[src/rtl/issueque_int_if.sv]
// Dispatch / CDB / issue bus bundle for the integer issue queue.
// The master drives dispatch, CDB and grant; the slave is the queue itself.
interface issueque_int_if #(
    parameter int unsigned DEPTH = 4,
    parameter int unsigned TAGW  = 6
);
    localparam int unsigned CNTW = $clog2(DEPTH) + 1;

    logic            flush;
    logic            dispatch_en;
    logic [3:0]      dispatch_opcode;
    logic [31:0]     dispatch_rsdata;
    logic            dispatch_rsvalid;
    logic [TAGW-1:0] dispatch_rstag;
    logic [31:0]     dispatch_rtdata;
    logic            dispatch_rtvalid;
    logic [TAGW-1:0] dispatch_rttag;
    logic [TAGW-1:0] dispatch_rdtag;
    logic            cdb_valid;
    logic [TAGW-1:0] cdb_tagout;
    logic [31:0]     cdb_out;
    logic            issue_int;
    logic            ready_int;
    logic [3:0]      opcode;
    logic [31:0]     rsdata;
    logic [31:0]     rtdata;
    logic [TAGW-1:0] rdtag;
    logic            issueque_full;
    logic [CNTW-1:0] issueque_count;

    modport master (
        output flush, dispatch_en, dispatch_opcode, dispatch_rsdata, dispatch_rsvalid,
               dispatch_rstag, dispatch_rtdata, dispatch_rtvalid, dispatch_rttag,
               dispatch_rdtag, cdb_valid, cdb_tagout, cdb_out, issue_int,
        input  ready_int, opcode, rsdata, rtdata, rdtag, issueque_full, issueque_count
    );

    modport slave (
        input  flush, dispatch_en, dispatch_opcode, dispatch_rsdata, dispatch_rsvalid,
               dispatch_rstag, dispatch_rtdata, dispatch_rtvalid, dispatch_rttag,
               dispatch_rdtag, cdb_valid, cdb_tagout, cdb_out, issue_int,
        output ready_int, opcode, rsdata, rtdata, rdtag, issueque_full, issueque_count
    );
endinterface

[src/rtl/issueque_int.sv]
// Age-ordered, compacting issue queue for the integer unit: entry 0 is oldest,
// the oldest entry with both operands captured is offered to the issue unit.
module issueque_int #(
    parameter int unsigned DEPTH = 4,
    parameter int unsigned TAGW  = 6
) (
    input  logic          clk,
    input  logic          reset,
    issueque_int_if.slave q
);
    localparam int unsigned CNTW = $clog2(DEPTH) + 1;
    localparam int unsigned IDXW = $clog2(DEPTH);

    typedef struct packed {
        logic            valid;
        logic [3:0]      opcode;
        logic [31:0]     rsdata;
        logic            rsvalid;
        logic [TAGW-1:0] rstag;
        logic [31:0]     rtdata;
        logic            rtvalid;
        logic [TAGW-1:0] rttag;
        logic [TAGW-1:0] rdtag;
    } entry_t;

    entry_t          ent_q [DEPTH];
    entry_t          ent_d [DEPTH];
    entry_t          ext   [DEPTH+1];
    entry_t          new_ent;
    logic [CNTW-1:0] count_q;
    logic [CNTW-1:0] count_d;
    logic [CNTW-1:0] wr_idx;
    logic [IDXW-1:0] sel_idx;
    logic            sel_found;
    logic            full;
    logic            do_issue;
    logic            do_disp;
    logic            rs_byp;
    logic            rt_byp;

    // Oldest ready entry wins: scan from the top so the lowest index lands last.
    always_comb begin
        sel_found = 1'b0;
        sel_idx   = '0;
        for (int i = DEPTH - 1; i >= 0; i--) begin
            if (ent_q[i].valid && ent_q[i].rsvalid && ent_q[i].rtvalid) begin
                sel_found = 1'b1;
                sel_idx   = IDXW'(i);
            end
        end
    end

    always_comb begin
        q.ready_int      = sel_found;
        q.opcode         = sel_found ? ent_q[sel_idx].opcode : 4'h0;
        q.rsdata         = sel_found ? ent_q[sel_idx].rsdata : 32'h0;
        q.rtdata         = sel_found ? ent_q[sel_idx].rtdata : 32'h0;
        q.rdtag          = sel_found ? ent_q[sel_idx].rdtag  : '0;
        q.issueque_full  = full;
        q.issueque_count = count_q;
    end

    assign full     = (count_q == CNTW'(DEPTH));
    assign do_issue = q.issue_int & sel_found;
    assign do_disp  = q.dispatch_en & ~full;
    assign wr_idx   = count_q - CNTW'(do_issue);
    assign count_d  = count_q + CNTW'(do_disp) - CNTW'(do_issue);
    assign rs_byp   = ~q.dispatch_rsvalid & q.cdb_valid & (q.cdb_tagout == q.dispatch_rstag);
    assign rt_byp   = ~q.dispatch_rtvalid & q.cdb_valid & (q.cdb_tagout == q.dispatch_rttag);

    // Incoming entry, with same-cycle CDB bypass on a missing operand.
    always_comb begin
        new_ent.valid   = 1'b1;
        new_ent.opcode  = q.dispatch_opcode;
        new_ent.rsvalid = q.dispatch_rsvalid | rs_byp;
        new_ent.rsdata  = rs_byp ? q.cdb_out : q.dispatch_rsdata;
        new_ent.rstag   = q.dispatch_rstag;
        new_ent.rtvalid = q.dispatch_rtvalid | rt_byp;
        new_ent.rtdata  = rt_byp ? q.cdb_out : q.dispatch_rtdata;
        new_ent.rttag   = q.dispatch_rttag;
        new_ent.rdtag   = q.dispatch_rdtag;
    end

    // Shift out the issued entry, wake operands in their new slots, then append.
    always_comb begin
        for (int i = 0; i < DEPTH; i++) ext[i] = ent_q[i];
        ext[DEPTH] = '0;
        for (int i = 0; i < DEPTH; i++) begin
            ent_d[i] = (do_issue && i >= int'(sel_idx)) ? ext[i+1] : ext[i];
            if (ent_d[i].valid && q.cdb_valid) begin
                if (!ent_d[i].rsvalid && ent_d[i].rstag == q.cdb_tagout) begin
                    ent_d[i].rsvalid = 1'b1;
                    ent_d[i].rsdata  = q.cdb_out;
                end
                if (!ent_d[i].rtvalid && ent_d[i].rttag == q.cdb_tagout) begin
                    ent_d[i].rtvalid = 1'b1;
                    ent_d[i].rtdata  = q.cdb_out;
                end
            end
            if (do_disp && int'(wr_idx) == i) ent_d[i] = new_ent;
        end
    end

    always_ff @(posedge clk) begin
        if (reset || q.flush) begin
            count_q <= '0;
            for (int i = 0; i < DEPTH; i++) ent_q[i] <= '0;
        end else begin
            count_q <= count_d;
            for (int i = 0; i < DEPTH; i++) ent_q[i] <= ent_d[i];
        end
    end
endmodule

[src/flat_wrapper.sv]
// flat-port wrapper written by rule: the top's interface ports become plain ports
module issueque_int_flat 
#(
    parameter int unsigned DEPTH = 4,
    parameter int unsigned TAGW  = 6
)
  (clk, reset, q_flush, q_dispatch_en, q_dispatch_opcode, q_dispatch_rsdata, q_dispatch_rsvalid, q_dispatch_rstag, q_dispatch_rtdata, q_dispatch_rtvalid, q_dispatch_rttag, q_dispatch_rdtag, q_cdb_valid, q_cdb_tagout, q_cdb_out, q_issue_int, q_ready_int, q_opcode, q_rsdata, q_rtdata, q_rdtag, q_issueque_full, q_issueque_count);
  issueque_int_if #(.DEPTH(DEPTH), .TAGW(TAGW)) q_i ();
  input  logic clk;
  input  logic reset;
  input wire logic [$bits(q_i.flush)-1:0] q_flush;
  input wire logic [$bits(q_i.dispatch_en)-1:0] q_dispatch_en;
  input wire logic [$bits(q_i.dispatch_opcode)-1:0] q_dispatch_opcode;
  input wire logic [$bits(q_i.dispatch_rsdata)-1:0] q_dispatch_rsdata;
  input wire logic [$bits(q_i.dispatch_rsvalid)-1:0] q_dispatch_rsvalid;
  input wire logic [$bits(q_i.dispatch_rstag)-1:0] q_dispatch_rstag;
  input wire logic [$bits(q_i.dispatch_rtdata)-1:0] q_dispatch_rtdata;
  input wire logic [$bits(q_i.dispatch_rtvalid)-1:0] q_dispatch_rtvalid;
  input wire logic [$bits(q_i.dispatch_rttag)-1:0] q_dispatch_rttag;
  input wire logic [$bits(q_i.dispatch_rdtag)-1:0] q_dispatch_rdtag;
  input wire logic [$bits(q_i.cdb_valid)-1:0] q_cdb_valid;
  input wire logic [$bits(q_i.cdb_tagout)-1:0] q_cdb_tagout;
  input wire logic [$bits(q_i.cdb_out)-1:0] q_cdb_out;
  input wire logic [$bits(q_i.issue_int)-1:0] q_issue_int;
  output wire logic [$bits(q_i.ready_int)-1:0] q_ready_int;
  output wire logic [$bits(q_i.opcode)-1:0] q_opcode;
  output wire logic [$bits(q_i.rsdata)-1:0] q_rsdata;
  output wire logic [$bits(q_i.rtdata)-1:0] q_rtdata;
  output wire logic [$bits(q_i.rdtag)-1:0] q_rdtag;
  output wire logic [$bits(q_i.issueque_full)-1:0] q_issueque_full;
  output wire logic [$bits(q_i.issueque_count)-1:0] q_issueque_count;
  assign q_i.flush = q_flush;
  assign q_i.dispatch_en = q_dispatch_en;
  assign q_i.dispatch_opcode = q_dispatch_opcode;
  assign q_i.dispatch_rsdata = q_dispatch_rsdata;
  assign q_i.dispatch_rsvalid = q_dispatch_rsvalid;
  assign q_i.dispatch_rstag = q_dispatch_rstag;
  assign q_i.dispatch_rtdata = q_dispatch_rtdata;
  assign q_i.dispatch_rtvalid = q_dispatch_rtvalid;
  assign q_i.dispatch_rttag = q_dispatch_rttag;
  assign q_i.dispatch_rdtag = q_dispatch_rdtag;
  assign q_i.cdb_valid = q_cdb_valid;
  assign q_i.cdb_tagout = q_cdb_tagout;
  assign q_i.cdb_out = q_cdb_out;
  assign q_i.issue_int = q_issue_int;
  assign q_ready_int = q_i.ready_int;
  assign q_opcode = q_i.opcode;
  assign q_rsdata = q_i.rsdata;
  assign q_rtdata = q_i.rtdata;
  assign q_rdtag = q_i.rdtag;
  assign q_issueque_full = q_i.issueque_full;
  assign q_issueque_count = q_i.issueque_count;
  issueque_int #(.DEPTH(DEPTH), .TAGW(TAGW)) u_core (.clk(clk), .reset(reset), .q(q_i));
endmodule
[config.mk]
export PLATFORM = asap7
export DESIGN_NAME = issueque_int_flat
export DESIGN_NICKNAME = d
export VERILOG_FILES = /design/src/rtl/issueque_int_if.sv /design/src/rtl/issueque_int.sv /design/src/flat_wrapper.sv
export SDC_FILE = /design/constraint.sdc
export NUM_CORES = 1
export LEC_CHECK = 0
export ABC_AREA = 1
export BUFFER_PORTS_ARGS = -buffer_cell BUFx2_ASAP7_75t_R
export CORE_MARGIN = 2.5
export CORE_UTILIZATION = 50
export CORNER = TC
export DETAILED_ROUTE_END_ITERATION = 8
export PLACE_DENSITY_LB_ADDON = 0.2
export SYNTH_ARGS = -nofsm -noshare
export SYNTH_HDL_FRONTEND = slang
export SYNTH_SLANG_ARGS = --single-unit
[constraint.sdc]
# times in ps, capacitances in fF
create_clock -name clk -period 500 [get_ports clk]
set_input_delay 50 -clock clk [delete_from_list [all_inputs] [get_ports clk]]
set_output_delay 50 -clock clk [all_outputs]
set_load 2 [all_outputs]
==> results of run 1 <==
## what timing repair did
| item | in CTS | in global routing |
|---|---|---|
| setup buffers | 6 | 12 |
| endpoints found under the setup margin | 74 | 79 |
| cloned | 1 | 0 |
| pin swaps | 1 | 9 |
| hold buffers | 57 | 1 |
| gates resized for setup | 10 | 13 |
| hold endpoints to repair | 97 | 1 |
## synthesized netlist by cell type
master	count	area, sq um
AOI21x1	869	101
INVx2	6	0.350
XOR2x2	51	8.18
NOR3x1	198	31.8
BUFx6f	4	0.583
FAx1	1	0.204
OA211x2	24	2.80
AOI22x1	10	1.46
OA21x2	87	8.88
AND3x1	9	0.787
INVx1	357	15.6
BUFx2	326	23.8
OR2x2	4	0.350
NOR3x2	2	0.583
DFFHQNx1	359	105
NAND2x1	411	36.0
BUFx5	2	0.233
AOI221x1	4	0.816
NOR2x1	413	36.1
OAI22x1	2	0.292
NAND2x2	6	0.875
OR3x1	5	0.437
AO21x1	402	35.2
AND2x2	46	4.02
NOR2x2	2	0.292
BUFx3	60	5.25
OR5x1	3	0.350
BUFx4f	2	0.233
OAI21x1	495	57.7
NAND3x1	42	6.74
OR4x1	2	0.204
## worst min-delay path, stage by stage
cell and delay [ps]:
BUFx2 18, AND2x2 26, AOI21x1 13, AOI21x1 9
## layout make-up
type | count | area, sq um | share of cell area [%]
clock inverters | 4 | 0.292 | 0.0562
well taps | 286 | 8.34 | 1.61
clock buffers | 35 | 9.52 | 1.84
inverters | 363 | 16.2 | 3.13
repair buffers | 455 | 44.1 | 8.51
multi-input cells | 3088 | 335 | 64.7
flip-flops and latches | 359 | 105 | 20.2
## worst paths after layout
| kind | from | endpoint | slack [ps] | cells after the start |
|---|---|---|---|---|
| max | u_core.ent_q[0][12] | u_core.ent_q[2][30] | 5 | 14 |
| min reg2reg | u_core.ent_q[0][55] | u_core.ent_q[0][55] | 69 | 3 |
| max reg2reg | u_core.ent_q[0][12] | u_core.ent_q[2][30] | 5 | 14 |
| min | q_cdb_out[20] | u_core.ent_q[3][72] | 4 | 4 |
## report_power, final
group / internal (uW) / switching (uW)
clock: 403 / 345
combinational: 111 / 250
sequential: 871 / 8.46
total: 1380 / 603
## kinds of logic after synthesis
family                     share of synthesized area [%]
AOI/OAI and AO/OA                                   42.9
buffers and inverters                               9.47
adders and majority gates                         0.0420
xor gates and xnor gates                            1.68
and+or+nand+nor                                     24.4
DFF                                                 21.5
## metal layers
metal	up-vias	track usage, %	share of wire, %
M2	22300	31.2	35
M7	-	0	0
M3	3000	27.8	49
M4	242	3.62	13
M6	0	0	0
M1	14200	-	-
M5	0	2.08	2.5
## per-stage QoR
| stage | setup slack (ps) | setup TNS, ps |
|---|---|---|
| after floorplan | 92.4 | 0 |
| after global placement | 37.3 | 0 |
| after detailed placement | 36.8 | 0 |
| after CTS | 2.36 | 0 |
| after global routing | -0.964 | -2.35 |
| final | 5.34 | 0 |
## state kept, by name, summed over array words and instances (netlist names)
register,count
u_core.q.issueque_count,3
u_core.ent_q,356
==> metrics.cfg, run 1 <==
[timing]
hold_viol_final=0
rsz0062_at_grt=true
setup_viol=0
period_minus_slack_ps=495
finalCritPeriodShare_pct=98.9
relSlewSlack_pct=7.90
tightest_slew_ps=295
clock_skew_ps=9.92
holdWs_ps=4.10
slew_violations=0
clock.fmax_mhz=2020

[logic_synthesis]
synth.distinct_cells=31
syn_inst=4204
netlist_area_sq_um=486
ys_seq_area_share_pct=21.5
syn_nets=4337
syn_avg_cell_area_sq_um=0.116
ys_warn_count=1
ys_ff_latch=359

[route]
wl_m4_um=2010
wl_m2_um=5280
vias_per_cell=8.66
drt_iter0_drc=565
drc=0
routed_wl_um=15100
ant_nets=0
route.vias.total=39800
wl_per_cell_um=3.29
first_pass_iters=4
wl_m3_um=7450

[clock_tree]
clk_pin_slew_ps=18
clock-sinks=359
cts_tree=built
cts-root-buf=BUFx8
cts_buffer_depth=3
cts.htree.levels=1
tritoncts.num_buffers=23
insertion_delay_ps=99

[grt]
grt.total_usage_pct=13.4
grt_max_degree=76
grt_pass1_wl_um=21800
grt_pass1_vias=34300
grt_overflow=0

[cells_and_area]
stdcell_count=4590
diodes=0
fillers=5459
utilization_pct=54.2
final_common_cell=AOI21x1
num-nets-final=4423
syn2layout_area_growth_pct=6.70
layout_common_cells=869 x AOI21x1, 495 x OAI21x1, 412 x NOR2x1
drive_gt1_share_pct=17.0
postLayoutCellArea_sq_um=519

[floorplanning]
core-area_sq_um=957
start_util_pct=50.8
io_pins=211
row_count=114
die_h_um=36.2
fp.dieW_um=36.2
die_area_sq_um=1310

[worst_setup_path]
slowest_stage=DFFHQNx1
worst-path-buf-inv=3
arrival_ps=572
worstPathRequired_ps=578
crit_path_max_incr_delay_ps=69
worst-path-max-fanout=43
startpoint_type=flop
crit_type=reg -> reg
crit_family=simple AND/OR/NAND/NOR gates
critical_path.endpoint_type=flop
crit_chain=NOR3x2 > BUFx3 > OAI21x1 > BUFx6f > NAND2x1 > NOR2x1 > OAI21x1 > NAND2x1 > NAND2x1 > NOR2x1 > BUFx3 > AOI21x1 > OAI21x1 > AOI21x1

[pwr]
leakage_uw=0.499
total_power_uw=1990
peakVddDrop_uv=3020
p_per_area_nw_per_um2=3830

[hold_path]
hold_path_class=in -> reg

[placed_design]
dp_cells=4473
portBuffers=210
placed_area_sq_um=501
place_hpwl_um=10500
place.gp.congestion=0.600

[status]
run_status=completed

[run]
cap_violations=0

(Power assumes the default switching activity.)
==> run 2, diff against run 1 <==
--- a/config.mk
+++ b/config.mk
@@ -11,7 +11,7 @@
 export CORE_UTILIZATION = 50
 export CORNER = TC
 export DETAILED_ROUTE_END_ITERATION = 8
-export PLACE_DENSITY_LB_ADDON = 0.2
+export PLACE_DENSITY = 0.73
 export SYNTH_ARGS = -nofsm -noshare
 export SYNTH_HDL_FRONTEND = slang
 export SYNTH_SLANG_ARGS = --single-unit
==> run 2 against run 1 <==
  * The flow now finishes with violations (max-slew violations, negative setup slack)
  * Critical path type unchanged
  * Largest cell class unchanged
  * Combinational power is essentially flat
  * Critical endpoint is now u_core.ent_q[2][37]
  * Sequential cell count is the same
  * Register-to-register slack got worse by 13 ps
==> metrics.cfg, run 2 (synthesis gave the netlist of run 1 again) <==
[timing]
setup_slack_ps=-7.80  ; was 5.34 ps
setup_viol=12  ; was 0
rsz0062_at_grt=true  ; unchanged
clock_skew_ps=9.68  ; was 9.92 ps
tns_ps=-41.9  ; was 0 ps
hold_viol_final=0  ; unchanged
tightest_slew_ps=326  ; was 295 ps
slew_violations=7  ; was 0
finalCritPeriodShare_pct=102  ; was 98.9%
relSlewSlack_pct=-1.99  ; was 7.90%
period_minus_slack_ps=508  ; was 495 ps
clock.fmax_mhz=1970  ; was 2020 MHz

[pwr]
peakVddDrop_uv=2660  ; was 3020 uV
intPower_uw=1360  ; was 1380 uW
switchingPower_uw=601  ; was 603 uW
p_clk_share_pct=36.5  ; was 37.6%
p_seq_share_pct=44.9  ; was 44.3%
p_comb_share_pct=18.6  ; was 18.2%
p_per_area_nw_per_um2=3780  ; was 3830 nW/um^2
leakage_uw=0.495  ; was 0.499 uW
swShare_pct=30.7  ; was 30.3%

[cells_and_area]
num-nets-final=4448  ; was 4423
ff_latch_area_sq_um=105  ; unchanged
final_common_cell=AOI21x1  ; unchanged
layout_common_cells=869 x AOI21x1, 495 x OAI21x1, 412 x NOR2x1  ; unchanged
drive_gt1_share_pct=17.5  ; was 17.0%
fillers=5186  ; was 5459
multi_input_area_sq_um=335  ; unchanged
largest_reg_flops=356  ; unchanged
postLayoutCellArea_sq_um=519  ; about the same
stdcell_count=4615  ; was 4590
regMostFlops=u_core.ent_q  ; unchanged
syn2layout_area_growth_pct=6.68  ; was 6.70%
diodes=0  ; unchanged

[worst_setup_path]
critical_path.endpoint_type=flop  ; unchanged
arrival_ps=595  ; was 572 ps
startpoint_type=flop  ; unchanged
ff2ff_setup_slack_ps=-8  ; was 5 ps
worstRegToRegCells=13  ; was 14
worstPathRequired_ps=587  ; was 578 ps
crit_type=reg -> reg  ; unchanged
worstReg2RegStart=u_core.ent_q[2][12]  ; was u_core.ent_q[0][12]
r2r_end=u_core.ent_q[2][37]  ; was u_core.ent_q[2][30]
worst-path-max-fanout=58  ; was 43
worstSetupEndpoint=u_core.ent_q[2][37]  ; was u_core.ent_q[2][30]
startpoint=u_core.ent_q[2][12]  ; was u_core.ent_q[0][12]

[floorplanning]
die_area_sq_um=1310  ; unchanged
core-area_sq_um=957  ; unchanged
io_pins=211  ; unchanged
die_h_um=36.2  ; unchanged
row_count=114  ; unchanged
fp.dieW_um=36.2  ; unchanged
start_util_pct=50.8  ; unchanged

[clock_tree]
cts-root-buf=BUFx8  ; unchanged
cts_buffer_depth=3  ; unchanged
tritoncts.num_buffers=23  ; unchanged
cts_tree=built  ; unchanged
clk_pin_slew_ps=18  ; about the same
clock-sinks=359  ; unchanged
cts.htree.levels=1  ; unchanged
insertion_delay_ps=100  ; was 99 ps

[route]
wl_m2_um=4760  ; was 5280 um
vias_per_cell=8.58  ; was 8.66
wl_m4_um=2200  ; was 2010 um
routed_wl_um=14600  ; was 15100 um
drc=0  ; unchanged
wl_per_cell_um=3.15  ; was 3.29 um
first_pass_iters=4  ; unchanged
route.vias.total=39600  ; was 39.8k
ant_nets=0  ; unchanged
drt_iter0_drc=476  ; was 565
wl_m3_um=7070  ; was 7450 um

[placed_design]
dp_cells=4474  ; was 4473
placed_area_sq_um=500  ; was 501 sq um
dp_slack_ps=44.3  ; was 36.8 ps
place_hpwl_um=10300  ; was 10500 um
place.gp.congestion=0.607  ; was 0.600
portBuffers=210  ; unchanged

[hold_path]
hold_path_class=in -> reg  ; unchanged

[grt]
grt_pass1_vias=34600  ; was 34.3k
grt_pass1_wl_um=21200  ; was 21800 um
grt_max_degree=83  ; was 76
grt_overflow=0  ; unchanged
grt.total_usage_pct=12.9  ; was 13.4%

[status]
run_status=complete, but fails checks  ; was completed
violations=max-slew violations, negative setup slack

[run]
cap_violations=0  ; unchanged

[run 2: cell count changes in the layout (fill, tap and decap cells not counted)]
cell     change
BUFx12f      -1
BUFx2       +30
INVx3        -2
INVx8        +1
BUFx4f       -3
BUFx10       -4
BUFx3       +22
BUFx6f      -21
INVx4        +2
INVx6        +1
[run 2: how the worst min path moves through the flow]
stage	startpoint	end	slack (ps)	cells past startpoint
3_3_place_gp	u_core.ent_q[3][86]	u_core.ent_q[3][86]	68	3
5_1_grt	q_cdb_out[2]	u_core.ent_q[3][15]	0.7	4
4_1_cts	q_dispatch_rtdata[5]	u_core.ent_q[1][18]	0.09	5
6_report	q_cdb_out[21]	u_core.ent_q[3][73]	4	4
3_5_place_dp	u_core.ent_q[3][5]	u_core.ent_q[3][5]	69	3
2_1_floorplan	q_dispatch_rdtag[0]	u_core.ent_q[3][0]	57	2
[run 2: timing repair]
action                                 in CTS  in global routing
endpoints found under the hold margin     124                  2
gates cloned                                1                  1
setup buffers                               6                 11
setup endpoints to repair                  57                 60
hold buffers                               80                  2
pin swaps                                   0                  6
resized for setup                          10                  4
[run 2: power groups by stage]
stage               Combinational (uW)  Clock (uW)  Sequential [uW]
floorplan                          268           0              909
global placement                   345           0              910
detailed placement                 346           0              910
CTS                                358         711              882
global route                       374         734              879
finish                             363         715              880
[run 2: area by class of cell]
class	count	area share, %
Multi-Input combinational cell	3088	64.7
Inverter	363	3.13
Tap cell	286	1.61
Clock buffer	33	1.68
Sequential cell	359	20.2
Clock inverter	6	0.112
Timing Repair Buffer	480	8.60
[run 2: through the flow]
step           hold WS, ps  power [uW]  utilization (%)
6_report              3.53        1960             54.2
2_1_floorplan         56.8        1180                -
3_3_place_gp          68.1        1250             52.3
4_1_cts             0.0868        1950             54.0
5_1_grt              0.709        1990             54.2
3_5_place_dp          68.9        1260             52.3
[run 2: metal layers]
metal,part of all wire (%),track usage (%),vias up
M4,15,4.35,323
M1,-,-,14300
M6,0,0,2
M7,0.027,0,-
M2,33,28.8,21700
M3,49,26.6,3225
M5,3.6,2.80,2
[run 2: critical path, cell delays in order (launching register included)]
cell and delay, ps:
DFFHQNx1 70, NOR3x2 23, BUFx3 24, NAND2x2 10
BUFx6f 32, NAND2x1 69, NOR2x1 23, OAI21x1 16
NAND2x1 18, NAND3x1 27, BUFx6f 37, NOR3x1 36
OAI21x1 19, AOI21x1 11
==> run 3, diff against run 2 <==
==> constraint.sdc (replaced) <==
# times in ps, capacitances in fF
create_clock -name clk -period 650 [get_ports clk]
set_input_delay 65 -clock clk [delete_from_list [all_inputs] [get_ports clk]]
set_output_delay 65 -clock clk [all_outputs]
set_load 2 [all_outputs]
==> run 3 against run 2 <==
  * The flow finishes with violations (max-slew violations)
  * Register-to-register slack improved by 22 ps
  * First-iteration DRC count increased by 39%
  * Worst hold slack improved by 1.9 ps
  * Critical path depth decreased by 4
  * Count of clock-buffer cells in the layout increased by 1
  * Via count decreased by 0.40%
  * Clock power decreased by 26%
  * Final cell count decreased by 2.7%
  * Die area unchanged
  * Maximum frequency decreased by 20%
  * Sequential cell count unchanged
  * Critical path type unchanged
==> metrics.cfg, run 3 (synthesis gave the netlist of run 1 again) <==
[worst_setup_path]
worstPathRequired_ps=733  ; was 587 ps
critical_path.endpoint_type=flop  ; unchanged
arrival_ps=719  ; was 595 ps
startpoint_type=flop  ; unchanged
crit_type=reg -> reg  ; unchanged
worstReg2RegStart=u_core.ent_q[0][88]  ; was u_core.ent_q[2][12]
worstRegToRegCells=9  ; was 13
worst-path-max-fanout=133  ; was 58
r2r_end=u_core.ent_q[3][36]  ; was u_core.ent_q[2][37]
ff2ff_setup_slack_ps=14  ; was -8 ps

[clock_tree]
tritoncts.num_buffers=22  ; was 23
cts_tree=built  ; unchanged
cts-root-buf=BUFx8  ; unchanged
clk_pin_slew_ps=17  ; was 18 ps
cts.htree.levels=1  ; unchanged
clock-sinks=359  ; unchanged
insertion_delay_ps=99  ; was 100 ps
cts_buffer_depth=3  ; unchanged
cts_resized=0  ; was 10
cts_setup_buffers=0  ; was 6

[timing]
rsz0062_at_grt=false  ; was true
relSlewSlack_pct=-14.6  ; was -1.99%
setup_viol=0  ; was 12
tightest_slew_ps=367  ; was 326 ps
period_minus_slack_ps=636  ; was 508 ps
slew_violations=37  ; was 7
clock.fmax_mhz=1570  ; was 1970 MHz
hold_viol_final=0  ; unchanged
tns_ps=0  ; was -41.9 ps
finalCritPeriodShare_pct=97.8  ; was 102%
clock_skew_ps=10.6  ; was 9.68 ps

[hold_path]
holdPathEnd=u_core.ent_q[3][24]  ; was u_core.ent_q[3][73]
worstHoldPathCells=3  ; was 4
worstHoldStart=q_cdb_out[11]  ; was q_cdb_out[21]
hold_path_class=in -> reg  ; unchanged

[grt]
grt_pass1_vias=34000  ; was 34.6k
grt_pass1_wl_um=21100  ; was 21200 um
grt_max_degree=149  ; was 83
grt.total_usage_pct=12.8  ; was 12.9%
grt_overflow=0  ; unchanged

[floorplanning]
die_h_um=36.2  ; unchanged
io_pins=211  ; unchanged
fp.dieW_um=36.2  ; unchanged
row_count=114  ; unchanged
die_area_sq_um=1310  ; unchanged
core-area_sq_um=957  ; unchanged
start_util_pct=50.8  ; unchanged

[cells_and_area]
layout_common_cells=869 x AOI21x1, 495 x OAI21x1, 413 x NOR2x1  ; was 869 x AOI21x1, 495 x OAI21x1, 412 x NOR2x1
utilization_pct=53.0  ; was 54.2%
num-nets-final=4325  ; was 4448
regMostFlops=u_core.ent_q  ; unchanged
diodes=0  ; unchanged
syn2layout_area_growth_pct=4.34  ; was 6.68%
drive_gt1_share_pct=15.0  ; was 17.5%
final_common_cell=AOI21x1  ; unchanged
largest_reg_flops=356  ; unchanged

[pwr]
leakage_uw=0.475  ; was 0.495 uW
total_power_uw=1470  ; was 1960 uW
peakVddDrop_uv=1880  ; was 2660 uV
p_per_area_nw_per_um2=2900  ; was 3780 nW/um^2

[route]
vias_per_cell=8.78  ; was 8.58
routed_wl_um=14600  ; about the same
drc=0  ; unchanged
route.vias.total=39400  ; was 39.6k
drt_iter0_drc=661  ; was 476
ant_nets=0  ; unchanged
wl_per_cell_um=3.25  ; was 3.15 um
first_pass_iters=4  ; unchanged

[placed_design]
place.gp.congestion=0.599  ; was 0.607
portBuffers=210  ; unchanged
place_hpwl_um=9990  ; was 10300 um

[run]
cap_violations=0  ; unchanged

[status]
violations=max-slew violations  ; was max-slew violations, negative setup slack
run_status=complete, but fails checks  ; unchanged

[run 3: worst max-delay path: stages, from the launching register on]
cell	delay [ps]
DFFHQNx1	70
NOR3x2	47
NOR2x2	29
AOI21x1	58
BUFx3	53
OR5x1	74
BUFx24	51
AND2x2	82
NAND2x1	20
AOI21x1	15
[run 3: final cells by class]
class / count / area, sq um
fill: 5053 / 450
tap: 286 / 8.34
inverter: 363 / 16.2
multi-input combinational: 3088 / 335
timing repair buffer: 358 / 33.8
clock inverter: 4 / 0.321
sequential: 359 / 105
clock buffer: 34 / 8.44
[run 3: worst max path at each step]
stage	depth (start not counted)	endpoint	start	slack, ps
4_1_cts	9	q_rsdata[0]	u_core.ent_q[0][12]	69
6_report	9	u_core.ent_q[3][36]	u_core.ent_q[0][88]	14
2_1_floorplan	13	u_core.ent_q[2][25]	u_core.ent_q[0][88]	242
3_5_place_dp	13	u_core.ent_q[1][51]	u_core.ent_q[0][88]	111
5_1_grt	10	q_rtdata[26]	u_core.ent_q[3][51]	16
3_3_place_gp	13	u_core.ent_q[1][51]	u_core.ent_q[0][88]	117
[run 3: timing repair]
action                     4_1_cts  5_1_grt
hold buffers                    27        0
hold endpoints to repair        65        0
setup endpoints to repair        0       22
[run 3: report_power, final]
| group | switching (uW) | leakage, uW | internal [uW] |
|---|---|---|---|
| logic | 187 | 0.383 | 80.1 |
| registers | 6.69 | 0.0789 | 670 |
| clock network | 257 | 0.0133 | 271 |
[run 3: through the flow]
stage,hold WS (ps),cells,setup WS (ps),instance area [sq um]
after floorplan,66.4,4204,242,486
after global placement,67.8,4423,117,495
after detailed placement,69.0,4423,111,495
after CTS,1.25,4488,68.7,506
after global routing,1.85,4492,16.2,507
final,5.45,4492,14.1,507
[run 3: routing by layer]
layer	GRT usage (%)	wire (um)	up-vias
M1	-	-	14000
M2	29.4	4820	21700
M3	26.0	7020	3399
M4	4.23	2260	318
M5	2.49	473	5
M6	0.0139	5	2
M7	0.0550	7	-
